**src/rtl/spi_rom_burst_reader.sv**
```systemverilog
// spi_rom_burst_reader
// Burst reader for a serial NOR flash. A start request sends the read opcode
// and the address MSB first on io[0]. In quad mode it then runs DUMMY_CLKS
// turnaround clocks. Finally it streams BURST_BYTES bytes back, either 1 bit
// per SCLK on io[1] (single Read) or 4 bits per SCLK on io[3:0] (Quad Output
// Fast Read).
//
// Parameters:
//   ADDR_W      24 or 32 (32 selects the 4-byte-address opcodes 0x13/0x6C)
//   BURST_BYTES 1..256 bytes per transaction
//   DUMMY_CLKS  0..15 turnaround SCLKs (quad mode only)
//
// Ports:
//   clk, reset          system clock, synchronous active-high reset
//   start, addr, quad   request; addr and quad are captured with start
//   busy                transaction in flight (low in the final-byte cycle)
//   data_out/data_valid received byte and its one-cycle strobe
//   done                pulses together with the final byte's strobe
//   spi_cs              chip select, active high
//   spi_sclk            serial clock (one SCLK period = 2 clk cycles)
//   spi_out0, spi_dir0  io[0] output value and direction (1 = input)
//   spi_in              {io3,io2,io1,io0} from the pads
//   data_ready          (only with SPI_ROM_STALL_EN) consumer back-pressure
//
// Optional feature macro: SPI_ROM_STALL_EN. When it is defined, a byte whose
// strobe meets data_ready=0 keeps data_valid high and data_out unchanged.
// While the byte is held, SCLK stays low and cs stays asserted. The final byte
// ends the transaction at once and is never held.
module spi_rom_burst_reader #(
  parameter int ADDR_W      = 24,
  parameter int BURST_BYTES = 16,
  parameter int DUMMY_CLKS  = 8
) (
  input  logic              clk,
  input  logic              reset,
  input  logic              start,
  input  logic [ADDR_W-1:0] addr,
  input  logic              quad,
`ifdef SPI_ROM_STALL_EN
  input  logic              data_ready,
`endif
  output logic              busy,
  output logic [7:0]        data_out,
  output logic              data_valid,
  output logic              done,
  output logic              spi_cs,
  output logic              spi_sclk,
  output logic              spi_out0,
  output logic              spi_dir0,
  input  logic [3:0]        spi_in
);

  localparam int          FRAME_W   = 8 + ADDR_W;
  localparam logic [7:0]  OP_SINGLE = (ADDR_W == 32) ? 8'h13 : 8'h03;
  localparam logic [7:0]  OP_QUAD   = (ADDR_W == 32) ? 8'h6C : 8'h6B;
  localparam logic [7:0]  LAST_BYTE = 8'(BURST_BYTES - 1);

  typedef enum logic [2:0] {
    ST_IDLE,
    ST_CMD,
    ST_ADDR,
    ST_DUMMY,
    ST_DATA
  } state_t;

  state_t               state_reg;
  logic                 sclk_reg;
  logic                 cs_reg;
  logic                 busy_reg;
  logic                 dir0_reg;
  logic                 out0_reg;
  logic                 quad_reg;
  logic [FRAME_W-1:0]   frame_reg;     // opcode + address, shifted out MSB first
  logic [5:0]           cnt_reg;       // SCLKs left in the current phase/byte
  logic [7:0]           byte_cnt_reg;  // bytes left after the current one
  logic [7:0]           rx_reg;
  logic [7:0]           data_out_reg;
  logic                 valid_reg;
  logic                 done_reg;

  logic [7:0]           rx_shift;
  logic                 hold;

  // Next receive shift value at a sampling edge: one nibble in quad mode
  // (high nibble first), otherwise one bit from io[1].
  always_comb begin
    rx_shift = quad_reg ? {rx_reg[3:0], spi_in} : {rx_reg[6:0], spi_in[1]};
  end

`ifdef SPI_ROM_STALL_EN
  assign hold = valid_reg && !data_ready;
`else
  assign hold = 1'b0;
`endif

  always_ff @(posedge clk) begin
    if (reset) begin
      state_reg    <= ST_IDLE;
      sclk_reg     <= 1'b0;
      cs_reg       <= 1'b0;
      busy_reg     <= 1'b0;
      dir0_reg     <= 1'b0;
      out0_reg     <= 1'b0;
      quad_reg     <= 1'b0;
      frame_reg    <= '0;
      cnt_reg      <= '0;
      byte_cnt_reg <= '0;
      rx_reg       <= '0;
      data_out_reg <= '0;
      valid_reg    <= 1'b0;
      done_reg     <= 1'b0;
    end else begin
      valid_reg <= 1'b0;
      done_reg  <= 1'b0;
      case (state_reg)
        ST_IDLE: begin
          sclk_reg <= 1'b0;
          if (start) begin
            state_reg    <= ST_CMD;
            cs_reg       <= 1'b1;
            busy_reg     <= 1'b1;
            dir0_reg     <= 1'b0;
            quad_reg     <= quad;
            frame_reg    <= {(quad ? OP_QUAD : OP_SINGLE), addr};
            out0_reg     <= quad ? OP_QUAD[7] : OP_SINGLE[7];
            cnt_reg      <= 6'd7;
            byte_cnt_reg <= LAST_BYTE;
          end
        end

        ST_CMD, ST_ADDR: begin
          sclk_reg <= ~sclk_reg;
          // End of a high half: present the next bit for the coming low half.
          if (sclk_reg) begin
            frame_reg <= frame_reg << 1;
            out0_reg  <= frame_reg[FRAME_W-2];
            cnt_reg   <= cnt_reg - 6'd1;
            if (cnt_reg == '0) begin
              if (state_reg == ST_CMD) begin
                state_reg <= ST_ADDR;
                cnt_reg   <= 6'(ADDR_W - 1);
              end else begin
                out0_reg <= 1'b0;
                dir0_reg <= quad_reg;
                if (quad_reg && (DUMMY_CLKS > 0)) begin
                  state_reg <= ST_DUMMY;
                  cnt_reg   <= 6'(DUMMY_CLKS - 1);
                end else begin
                  state_reg <= ST_DATA;
                  cnt_reg   <= quad_reg ? 6'd1 : 6'd7;
                end
              end
            end
          end
        end

        ST_DUMMY: begin
          sclk_reg <= ~sclk_reg;
          if (sclk_reg) begin
            cnt_reg <= cnt_reg - 6'd1;
            if (cnt_reg == '0) begin
              state_reg <= ST_DATA;
              cnt_reg   <= 6'd1;
            end
          end
        end

        ST_DATA: begin
          if (!sclk_reg) begin
            // A held byte keeps its strobe and freezes SCLK low; the low half
            // resumes in the cycle data_ready is seen high.
            if (hold) begin
              valid_reg <= 1'b1;
            end else begin
              sclk_reg <= 1'b1;
            end
          end else begin
            sclk_reg <= 1'b0;
            rx_reg   <= rx_shift;
            cnt_reg  <= cnt_reg - 6'd1;
            if (cnt_reg == '0) begin
              data_out_reg <= rx_shift;
              valid_reg    <= 1'b1;
              cnt_reg      <= quad_reg ? 6'd1 : 6'd7;
              if (byte_cnt_reg == '0) begin
                // Final byte: drop the bus in the strobe cycle so a new start
                // can be accepted immediately.
                state_reg <= ST_IDLE;
                done_reg  <= 1'b1;
                cs_reg    <= 1'b0;
                busy_reg  <= 1'b0;
                dir0_reg  <= 1'b0;
              end else begin
                byte_cnt_reg <= byte_cnt_reg - 8'd1;
              end
            end
          end
        end

        default: begin
          state_reg <= ST_IDLE;
          sclk_reg  <= 1'b0;
          cs_reg    <= 1'b0;
          busy_reg  <= 1'b0;
          dir0_reg  <= 1'b0;
        end
      endcase
    end
  end

  assign busy       = busy_reg;
  assign data_out   = data_out_reg;
  assign data_valid = valid_reg;
  assign done       = done_reg;
  assign spi_cs     = cs_reg;
  assign spi_sclk   = sclk_reg;
  assign spi_out0   = out0_reg;
  assign spi_dir0   = dir0_reg;

endmodule

```
**config.mk**
```make
export PLATFORM = asap7
export DESIGN_NAME = spi_rom_burst_reader
export DESIGN_NICKNAME = d
export VERILOG_FILES = /design/src/rtl/spi_rom_burst_reader.sv
export SDC_FILE = /design/constraint.sdc
export NUM_CORES = 1
export LEC_CHECK = 0
export BUFFER_PORTS_ARGS = -buffer_cell BUFx2_ASAP7_75t_R
export CAP_MARGIN = 20
export CORE_ASPECT_RATIO = 1.25
export CORE_MARGIN = 1.2
export CORE_UTILIZATION = 55
export CORNER = BC
export CTS_BUF_LIST = BUFx4_ASAP7_75t_R BUFx8_ASAP7_75t_R
export CTS_CLUSTER_DIAMETER = 25
export DETAILED_ROUTE_END_ITERATION = 10
export HOLD_SLACK_MARGIN = 12.0
export PLACE_DENSITY = 0.77
export SYNTH_ARGS = -nofsm -noshare
export SYNTH_HDL_FRONTEND = slang
export SYNTH_SLANG_ARGS = --single-unit
```
**constraint.sdc**
```tcl
# times in ps, capacitances in fF
create_clock -name clk -period 280 [get_ports clk]
set_clock_uncertainty 20 [all_clocks]
set_input_delay 70 -clock clk [delete_from_list [all_inputs] [get_ports clk]]
set_output_delay 70 -clock clk [all_outputs]
set_load 5 [all_outputs]
```
Word-level counts from Yosys, hierarchy flattened
Index checks and enable logic that the tools add are counted.

storage, ports and cells
  register bits = 70
  bits of input ports = 32
  output and inout port bits = 15
  logic and storage cells = 102

cells by class
  add/subtract/negate cells = 2
  equality and inequality tests = 14
  muxes and demuxes = 49
  bitwise gates (word level) = 5
  reduce and logical (&&, ||, !) cells = 19

operator list
  kind                                                                count
  31-bit two-way mux                                                  2
  31-bit case mux with 2 select lines                                 1
  6-bit two-way mux                                                   7
  8-bit two-way mux                                                   5
  3-bit two-way mux                                                   11
  6-bit case mux with 4 select lines                                  1
  2-bit inequality test, second input constant                        10
  8-bit case mux with 2 select lines                                  1
  8-bit AND reduction                                                 2
  5-bit AND reduction                                                 3
  1-bit two-way mux                                                   14
  3-bit case mux with 4 select lines                                  1
  8-bit zero test                                                     1
  8-bit by 1-bit subtractor with 8-bit output, second input constant  1
  7-bit two-way mux                                                   1
  3-bit by 2-bit == test with 1-bit output, second input constant     2
  6-bit zero test                                                     1
  3-bit AND reduction                                                 2
  3-bit OR reduction                                                  2
  6-bit by 1-bit subtractor with 6-bit output, second input constant  1
  5-bit two-way mux                                                   1
  1-bit inverter                                                      5
  1-bit case mux with 2 select lines                                  2
  1-bit case mux with 4 select lines                                  1
  other kinds (9)                                                     11

Depth between registers and ports, before layout
Gate-level depths: netlist (run 1).

  word-level depth = 5
  mapped depth = 7
  depth with buffers taken out = 5

Least setup slack after synthesis (run 1)
Ideal clock, no wire load.

  path kind = register to register
  start = register state_reg[2]
  end = register cnt_reg[4]
  arrival time = 187.6 ps
  slack = 57.3 ps
  stages on the path, launching flop included = 7
  buffers on the path = 1
  cell sequence = DFFHQNx1 -> BUFx3 -> AOI21x1 -> OR3x1 -> NAND2x1 -> AND4x1 -> OA21x2

on the way
  cells in the longest elaborated chain, start to end = 5
  elaborated cells between the ends (all ways) = 16
  those cells by class = eq/ne: 8; mux: 4; reduce/logical: 4

RTL lines
  what                                      line      RTL
  start: declaration                        66        state_t state_reg;
  start signal: assignment                  98        state_reg <= ST_IDLE;
  start signal: assignment                  119       state_reg <= ST_CMD;
  start signal: assignment                  140       state_reg <= ST_ADDR;
  3-bit by 1-bit == test with 1-bit output  115, 139
  5-bit two-way mux                         139       if (state_reg == ST_CMD) begin
  6-bit two-way mux                         138       if (cnt_reg == '0) begin
  6-bit two-way mux                         134       if (sclk_reg) begin
  6-bit case mux with 4 select lines        115       case (state_reg)
  end signal: assignment                    137       cnt_reg <= cnt_reg - 6'd1;
  end signal: assignment                    141       cnt_reg <= 6'(ADDR_W - 1);
  end signal: assignment                    147       cnt_reg <= 6'(DUMMY_CLKS - 1);
  end: declaration                          74        logic [5:0] cnt_reg;

Several ways; a longest one is shown, not always the timed one. The select of a mux whose other input is x is not followed.
A chain may end at the register's enable or synchronous reset.

Final worst setup path (run 1)
  start = register state_reg[1]
  end = register frame_reg[5]

on the way
  cells in the longest elaborated chain, start to end = 4
  elaborated cells between the ends (all ways) = 9
  those cells by class = eq/ne: 4; mux: 1; reduce/logical: 4

RTL lines
  what                                                                                                  line  RTL
  3-bit by 1-bit == test with 1-bit output or 3-bit by 2-bit == test with 1-bit output (tied branches)  115
  2-bit OR reduction                                                                                    115
  2-bit inequality test (no source line) or 2-bit nonzero test (tied branches)                          -
  3-bit AND reduction (no source line)                                                                  -
  end signal: assignment                                                                                124   frame_reg <= {(quad ? OP_QUAD : OP_SINGLE), addr};
  end signal: assignment                                                                                135   frame_reg <= frame_reg << 1;
  end: declaration                                                                                      73    logic [FRAME_W-1:0] frame_reg;

Several ways; a longest one is shown, not always the timed one.

==> metrics, run 1 <==
post-CTS setup buffers=0; DRC=0; Pins Over Slew Limit=0; Num CTS Buffers=9; unrepaired setup endpoints after global routing=no; synthesis-to-layout area growth=11.3%; number of global-route vias before repair=3,471; Comb power frac=42.7%; Max IR drop VDD=7.41 mV; Worst-Margin Slew=95.3 ps; crit path max fanout=18; CP required=293 ps; core area=93.9 um2; status=complete, no violations; synthesized flop and latch total=70; yosys warns=1; total negative slack=0 ps; nets=465; register area share after synthesis=38.5%; GR Overflow Total=0; number of H-tree levels=3; Die Ht=13.4 um; worst r2r src=state_reg[1]; Main synth FF type=DFFHQNx1; post-route setup slack=31.0 ps; Lkg Pwr=34.8 nW; Distinct cells, synth=32; die width=11.2 um; overall routed net length=934 um; clk sink count=70; vias=3,598; Clock power frac=16.6%; largest net degree at the start of global routing=53; register area=20.4 um2; max_cap viols=0; hold violation total from the final report=0; Seq pwr share=40.7%; Cell Rows=40; area fraction of the dominant cell type after synthesis=38.5%; CTS Buffer Depth=2; mapped cell area=53.0 um2; Synth Instances=393; CP startpoint=state_reg[1]; Total GRT Usage=7.90%; Switching Share=37.3%; initial drt markers=65; PortBufs=46; Post-Syn Area per Cell=0.135 um2; setup violators final=0; CP cell instances=XOR2x2 -> AND2x2 -> AO21x1 -> BUFx3 -> OA211x2 -> AOI211x1; Area contributors post-synth=DFFHQNx1 (38%), OA211x2 (11%), AOI211x1 (10%); Initial Util=56.5%; Setup crit start kind=flip-flop; CTS root buf=BUFx4; Hold Path Origin=byte_cnt_reg[7]; cell internal pwr=0.864 mW; Critical Path Sink Type=flip-flop; Fillers=492; routed len/inst=1.81 um; pre-CTS setup slack=35.4 ps; Hold-fix buffers, CTS=0; slowest stage delay, CP=63 ps; asr flop ratio synth=0%; Crit-path slowest cell=DFFHQNx1; Post-DRT Antenna Nets=0; share of cells above drive strength 1=40.6%; fin crit period=249 ps; hpwl dp=683 um; die area=150 um2; Max Fclk=4020 MHz; multi-input gate area in the final layout=29.0 um2; Resized Gates After CTS=0; first-pass GRT wire length=1570 um; routability cong.=0.541; final worst-path cycle share=88.9%; post-synth net total=425; CP arrival=262 ps; CP Class=reg2reg; power density over cell area=23,400 nW/um2; post-route core utilization=62.9%; # IOs=47; CTS tree=built; CTS clock-pin slew for the worst setup and hold paths=16 ps; sw power=0.515 mW; ant diodes=0; worst hold path type=reg2reg; area leader, netlist=DFFHQNx1; max reg flops=31; DR pass1 iterations=3; Avg Vias per Cell=6.97; worst skew pair latency=46 ps; relative slew slack=70.2%
## critical path: cells and delay by family (launching register included)
family	cells	cell delay (ps)
XOR/XNOR	1	35
AND/OR/NAND/NOR	1	19
AO/OA/AOI/OAI	3	68
flip-flops	1	63
buffers and inverters	1	26
## worst paths after layout
path,end,slack [ps],cells past startpoint
setup / recovery,frame_reg[5],31,6
hold / removal,byte_cnt_reg[7],18,1
setup reg to reg,frame_reg[5],31,6
hold reg to reg,byte_cnt_reg[7],18,1
## Yosys cell counts, drive strengths merged, types with 3 or more instances
master	instances
DFFHQN	70
OA211	48
NAND2	45
INV	36
AOI211	31
BUF	27
AO21	21
AND2	19
AND3	18
OA21	17
OR3	11
AOI21	9
OR2	9
NOR2	8
OAI21	4
AND4	3
AOI221	3
## power groups by stage
stage | Combinational [mW] | Clock [mW] | Sequential [mW]
after detailed placement | 0.587 | 0 | 0.574
after CTS | 0.590 | 0.232 | 0.561
after floorplan | 0.540 | 0 | 0.562
after global placement | 0.584 | 0 | 0.574
final | 0.589 | 0.229 | 0.561
after global routing | 0.619 | 0.243 | 0.565
## placed cells by master, fill, tap and decap left out, drive strengths merged
| cell type | count |
|---|---|
| AND2 | 19 |
| AND3 | 18 |
| AND4 | 3 |
| AND5 | 1 |
| AO21 | 21 |
| AO31 | 1 |
| AO32 | 2 |
| AOI21 | 9 |
| AOI211 | 31 |
| AOI221 | 3 |
| BUF | 68 |
| DFFHQN | 70 |
| INV | 38 |
| NAND2 | 45 |
| NAND3 | 1 |
| NOR2 | 8 |
| OA21 | 17 |
| OA211 | 48 |
| OA22 | 1 |
| OA222 | 1 |
| OAI21 | 4 |
| OR2 | 9 |
| OR3 | 11 |
| OR4 | 2 |
| OR5 | 2 |
| XNOR2 | 2 |
| XOR2 | 1 |
## cell families after synthesis
group | synth area share [%]
compound gates | 33.0
xor+xnor | 0.907
buf+inv | 6.84
flops | 38.5
simple gates | 20.8
## area by class of cell
class | instances | area share (%)
repair buffers | 56 | 7.36
well taps | 80 | 3.95
inverters | 36 | 2.67
flip-flops and latches | 70 | 34.6
clock buffers | 12 | 2.08
clock inverters | 2 | 0.222
multi-input cells | 260 | 49.1
## per-stage QoR
stage / power (mW) / hold slack [ps] / instance area (um2) / std cells
floorplan: 1.10 / 16.0 / 53.0 / 393
global placement: 1.16 / 17.6 / 57.7 / 502
detailed placement: 1.16 / 18.3 / 57.7 / 502
CTS: 1.38 / 18.5 / 59.0 / 516
global route: 1.43 / 19.1 / 59.0 / 516
finish: 1.38 / 18.5 / 59.0 / 516
## layer usage
metal	share of wire (%)	wire length [um]	global-route usage, %	up-vias
M4	6.2	58	2.57	40
M1	-	-	-	1478
M5	3.2	30	2.49	0
M6	0	0	0	0
M3	52	484	16.1	152
M7	0	0	0	-
M2	39	361	17.2	1928
Power figures use the tool's default switching activity.
==> run 2, diff against run 1 <==
--- a/config.mk
+++ b/config.mk
@@ -5,7 +5,6 @@
 export SDC_FILE = /design/constraint.sdc
 export NUM_CORES = 1
 export LEC_CHECK = 0
-export BUFFER_PORTS_ARGS = -buffer_cell BUFx2_ASAP7_75t_R
 export CAP_MARGIN = 20
 export CORE_ASPECT_RATIO = 1.25
 export CORE_MARGIN = 1.2
@@ -14,8 +13,10 @@
 export CTS_BUF_LIST = BUFx4_ASAP7_75t_R BUFx8_ASAP7_75t_R
 export CTS_CLUSTER_DIAMETER = 25
 export DETAILED_ROUTE_END_ITERATION = 10
+export DONT_BUFFER_PORTS = 1
+export GPL_TIMING_DRIVEN = 0
 export HOLD_SLACK_MARGIN = 12.0
-export PLACE_DENSITY = 0.77
+export PLACE_DENSITY = 0.73
 export SYNTH_ARGS = -nofsm -noshare
 export SYNTH_HDL_FRONTEND = slang
 export SYNTH_SLANG_ARGS = --single-unit
==> run 2 against run 1 <==
Compared with the run above: worst setup slack improved by 17 ps; final cell count decreased by 5.2%; register-to-register slack improved by 17 ps; clock-buffer cell count increased by 2; clock power increased by 11%; via count decreased by 2.0%; non-clock buffer count decreased by 28; final area decreased by 3.4%; core utilization decreased by 2.1 points.
==> metrics, run 2 (synthesis gave the netlist of run 1 again) <==
total negative slack=0 ps; die area=150 um2; post-CTS setup buffers=0; Initial Util=56.5%; initial drt markers=103; largest net degree at the start of global routing=11; die width=11.2 um; worst r2r src=byte_cnt_reg[0]; CP arrival=247 ps; Resized Gates After CTS=0; nets=437; synthesis-to-layout area growth=7.50%; total chip power=1.41 mW; routability cong.=0.549; Lkg Pwr=33.4 nW; CTS Buffer Depth=2; Total GRT Usage=8.25%; Fillers=493; overall routed net length=980 um; Max Fclk=4310 MHz; Pins Over Slew Limit=0; M2 wire length=379 um; GR Overflow Total=0; CP startpoint=byte_cnt_reg[0]; Die Ht=13.4 um; CP required=295 ps; first-pass GRT wire length=1590 um; Hold-fix buffers, CTS=0; Cell Rows=40; hold depth=1; unrepaired setup endpoints after global routing=no; reg2reg path depth=5; worst skew pair latency=47 ps; DR pass1 iterations=4; relative slew slack=80.2%; multi-input gate area in the final layout=29.0 um2; Num CTS Buffers=9; CTS clock-pin slew for the worst setup and hold paths=17 ps; hpwl dp=714 um; R2R Path End=state_reg[2]; number of H-tree levels=3; Worst Hold Endpoint=byte_cnt_reg[7]; M4 WL=66 um; core area=93.9 um2; vias=3,525; final worst-path cycle share=82.8%; commonest non-fill, non-tap cell in the layout=DFFHQNx1; # IOs=47; ant diodes=0; PortBufs=0; Reg2Reg Setup Slack=48 ps; Post-DRT Antenna Nets=0; clk sink count=70; CTS tree=built; register area=20.4 um2; power density over cell area=24,600 nW/um2; Hold Path Origin=byte_cnt_reg[7]; fin crit period=232 ps; post-route insts no fill=489; number of global-route vias before repair=3,367; setup violators final=0; max reg flops=31; Setup crit start kind=flip-flop; Worst-Margin Slew=63.3 ps; post-route core utilization=60.7%; share of cells above drive strength 1=36.7%; CTS root buf=BUFx4; routed len/inst=2.00 um; DRC=0; commonest non-fill, non-tap cells in the layout=DFFHQNx1 (70), OA211x2 (48), NAND2x1 (43); Avg Vias per Cell=7.21; hold violation total from the final report=0; worst hold path type=reg2reg; DR WL M3=492 um; dpl cells=473; status=complete, no violations; crit path max fanout=6; max_cap viols=0; CP Class=reg2reg; Max IR drop VDD=7.77 mV; Critical Path Sink Type=flip-flop
-- run 2: layout make-up --
type                    count  share of cell area [%]
multi-input cells         260                    50.9
flip-flops and latches     70                    35.8
well taps                  80                    4.09
plain buffers              27                    3.61
inverters                  36                    2.76
clock buffers              14                    2.63
clock inverters             1                   0.128
repair buffers              1                   0.128
-- run 2: layer usage --
| layer | global-route usage (%) | share of wire [%] |
|---|---|---|
| M2 | 17.8 | 39 |
| M3 | 16.6 | 50 |
| M4 | 2.49 | 6.7 |
| M5 | 3.37 | 4.2 |
| M6 | 0 | 0 |
| M7 | 0 | 0 |
-- run 2: worst max-delay path, stage by stage (launching register included) --
cell and delay, ps:
DFFHQNx1 53, AND5x2 34, AOI211x1 29, OR4x2 44
OR4x1 30, AOI21x1 8
-- run 2: per-stage QoR --
step / worst slack, ps / hold slack, ps / instance area [um2]
2_1_floorplan: 57.3 / 16.0 / 53.0
3_3_place_gp: 44.5 / 17.1 / 55.4
3_5_place_dp: 44.5 / 17.6 / 55.4
4_1_cts: 48.4 / 12.3 / 56.9
5_1_grt: 41.3 / 15.8 / 57.0
6_report: 48.1 / 17.6 / 57.0
-- run 2: worst max path at each step --
stage          cells after the start  slack [ps]            to
2_1_floorplan                      6          57    cnt_reg[4]
3_3_place_gp                       6          45    cnt_reg[4]
3_5_place_dp                       6          44    cnt_reg[4]
4_1_cts                            5          48  state_reg[2]
5_1_grt                            5          41  state_reg[2]
6_report                           5          48  state_reg[2]
-- run 2: power by group --
| group | internal (mW) | total [mW] | switching, mW |
|---|---|---|---|
| sequential | 0.502 | 0.555 | 0.0524 |
| clock | 0.128 | 0.255 | 0.127 |
| combinational | 0.256 | 0.596 | 0.340 |
==> run 3, diff against run 2 <==
--- a/config.mk
+++ b/config.mk
@@ -16,7 +16,7 @@
 export DONT_BUFFER_PORTS = 1
 export GPL_TIMING_DRIVEN = 0
 export HOLD_SLACK_MARGIN = 12.0
-export PLACE_DENSITY = 0.73
+export PLACE_DENSITY = 0.76
 export SYNTH_ARGS = -nofsm -noshare
 export SYNTH_HDL_FRONTEND = slang
 export SYNTH_SLANG_ARGS = --single-unit
==> constraint.sdc (replaced) <==
# times in ps, capacitances in fF
create_clock -name clk -period 210 [get_ports clk]
set_clock_uncertainty 20 [all_clocks]
set_input_delay 52.5 -clock clk [delete_from_list [all_inputs] [get_ports clk]]
set_output_delay 52.5 -clock clk [all_outputs]
set_load 5 [all_outputs]
==> run 3 against run 2 <==
Compared with the run above: the run now ends with negative setup slack unresolved; global-route usage is 0.43 points higher; die area stayed put; non-clock buffer count increased by 56; combinational power is 63% higher; worst setup slack worse by 52 ps; critical path type unchanged; largest power group unchanged.
==> metrics, run 3 (synthesis gave the netlist of run 1 again) <==
status=finished with violations; failing checks=negative setup slack; routed len/inst=1.91 um; Num CTS Buffers=9; Avg Vias per Cell=7.00; pre-CTS setup slack=-17.8 ps; synthesis-to-layout area growth=18.3%; number of H-tree levels=3; unrepaired setup endpoints after global routing=yes; slowest stage delay, CP=39 ps; Max IR drop VDD=10.5 mV; worst r2r src=state_reg[1]; DR pass1 iterations=4; vias=3,822; placed cell area=55.6 um2; DR WL M3=556 um; worst hold path type=in2reg; Hold WS=15.5 ps; Critical Path Sink Type=flip-flop; max reg flops=31; most frequent CP cell=BUFx6f; PortBufs=0; hpwl dp=740 um; overall routed net length=1050 um; CP Class=reg2reg; clk sink count=70; die width=11.2 um; post-route cell area=62.7 um2; M4 WL=68 um; Cell Rows=40; Die Ht=13.4 um; post-route setup slack=-4.12 ps; Worst-Margin Slew=51.7 ps; Hold Path Origin=reset; hold depth=3; power density over cell area=32,700 nW/um2; hold violation total from the final report=0; dpl cells=473; CTS root buf=BUFx4; setup violators final=26; Reg2Reg Setup Slack=-4 ps; Setup crit start kind=flip-flop; WP buf/inv=2; highest metal used=M5; Max Fclk=4670 MHz; commonest non-fill, non-tap cells in the layout=DFFHQNx1 (66), BUFx2 (48), OA211x2 (48); routability cong.=0.531; Lkg Pwr=38.9 nW; share of cells above drive strength 1=46.6%; largest net degree at the start of global routing=12; initial drt markers=77; first-pass GRT wire length=1690 um; M2 wire length=377 um; CP cell instances=BUFx6f -> AND3x4 -> AND2x4 -> AO21x2 -> BUFx6f -> OA211x2 -> AOI211x1; CP arrival=228 ps; CTS Buffer Depth=2; delay-heaviest family, CP=compound AO/OA/AOI/OAI gates; Post-DRT Antenna Nets=0; CP startpoint=state_reg[1]; number of global-route vias before repair=3,759; CP required=224 ps; post-route core utilization=66.8%; total negative slack=-71.7 ps; die area=150 um2; post-route insts no fill=546; GR Overflow Total=0; CTS tree=built; nets=493; commonest non-fill, non-tap cell in the layout=DFFHQNx1; Total GRT Usage=8.68%; ant diodes=0; max_cap viols=0; Crit-path slowest cell=DFFHQNx1; crit path max fanout=10; core area=93.9 um2; Initial Util=56.5%; final worst-path cycle share=102%; reg2reg path depth=7; worst skew pair latency=47 ps; DRC=0; CTS clock-pin slew for the worst setup and hold paths=17 ps; Crit. path cell count=7; fin crit period=214 ps; total chip power=2.05 mW; # IOs=47; Pins Over Slew Limit=0; relative slew slack=83.8%
run 3: changes by cell type in the layout (fill, tap and decap cells not counted), moves of 4 or more:
cell	delta
BUFx3	+18
BUFx6f	+9
DFFHQNx2	+4
BUFx2	+26
DFFHQNx1	-4
run 3: power breakdown:
part	internal [mW]	leakage (nW)	switching, mW	total (mW)
logic	0.467	26.2	0.504	0.970
registers	0.671	11.5	0.0666	0.738
clock network	0.164	1.23	0.179	0.343
run 3: worst reg2reg max path, stage by stage (launching register included):
cell and delay, ps:
DFFHQNx1 39, BUFx6f 18, AND3x4 26, AND2x4 18, AO21x2 25, BUFx6f 18
OA211x2 27, AOI211x1 11
run 3: area by class of cell:
type                    instances  area [um2]
fillers                       521        31.2
clock buffers                  13        1.40
well taps                      80        2.33
inverters                      36        1.60
multi-input cells             260        29.4
flip-flops and latches         70        20.5
repair buffers                 57        4.53
plain buffers                  27        2.73
clock inverters                 3       0.233
run 3: path summary, 6_finish.rpt:
path | endpoint
setup reg to reg | frame_reg[11]
setup / recovery | frame_reg[11]
hold / removal | frame_reg[5]
hold reg to reg | byte_cnt_reg[7]
run 3: repair_timing:
action                                  4_1_cts  5_1_grt
endpoints found under the hold margin        37        0
endpoints found under the setup margin       43       38
pin swaps                                     6        4
gates resized for setup                      25        7
hold buffers                                 35        0
setup buffers                                13        9
run 3: per-layer routing:
layer  track usage, %  up-vias
M1                  -     1536
M2               18.1     2063
M3               18.5      177
M4               2.08       46
M5               3.34        0
M6                  0        0
M7                  0        -
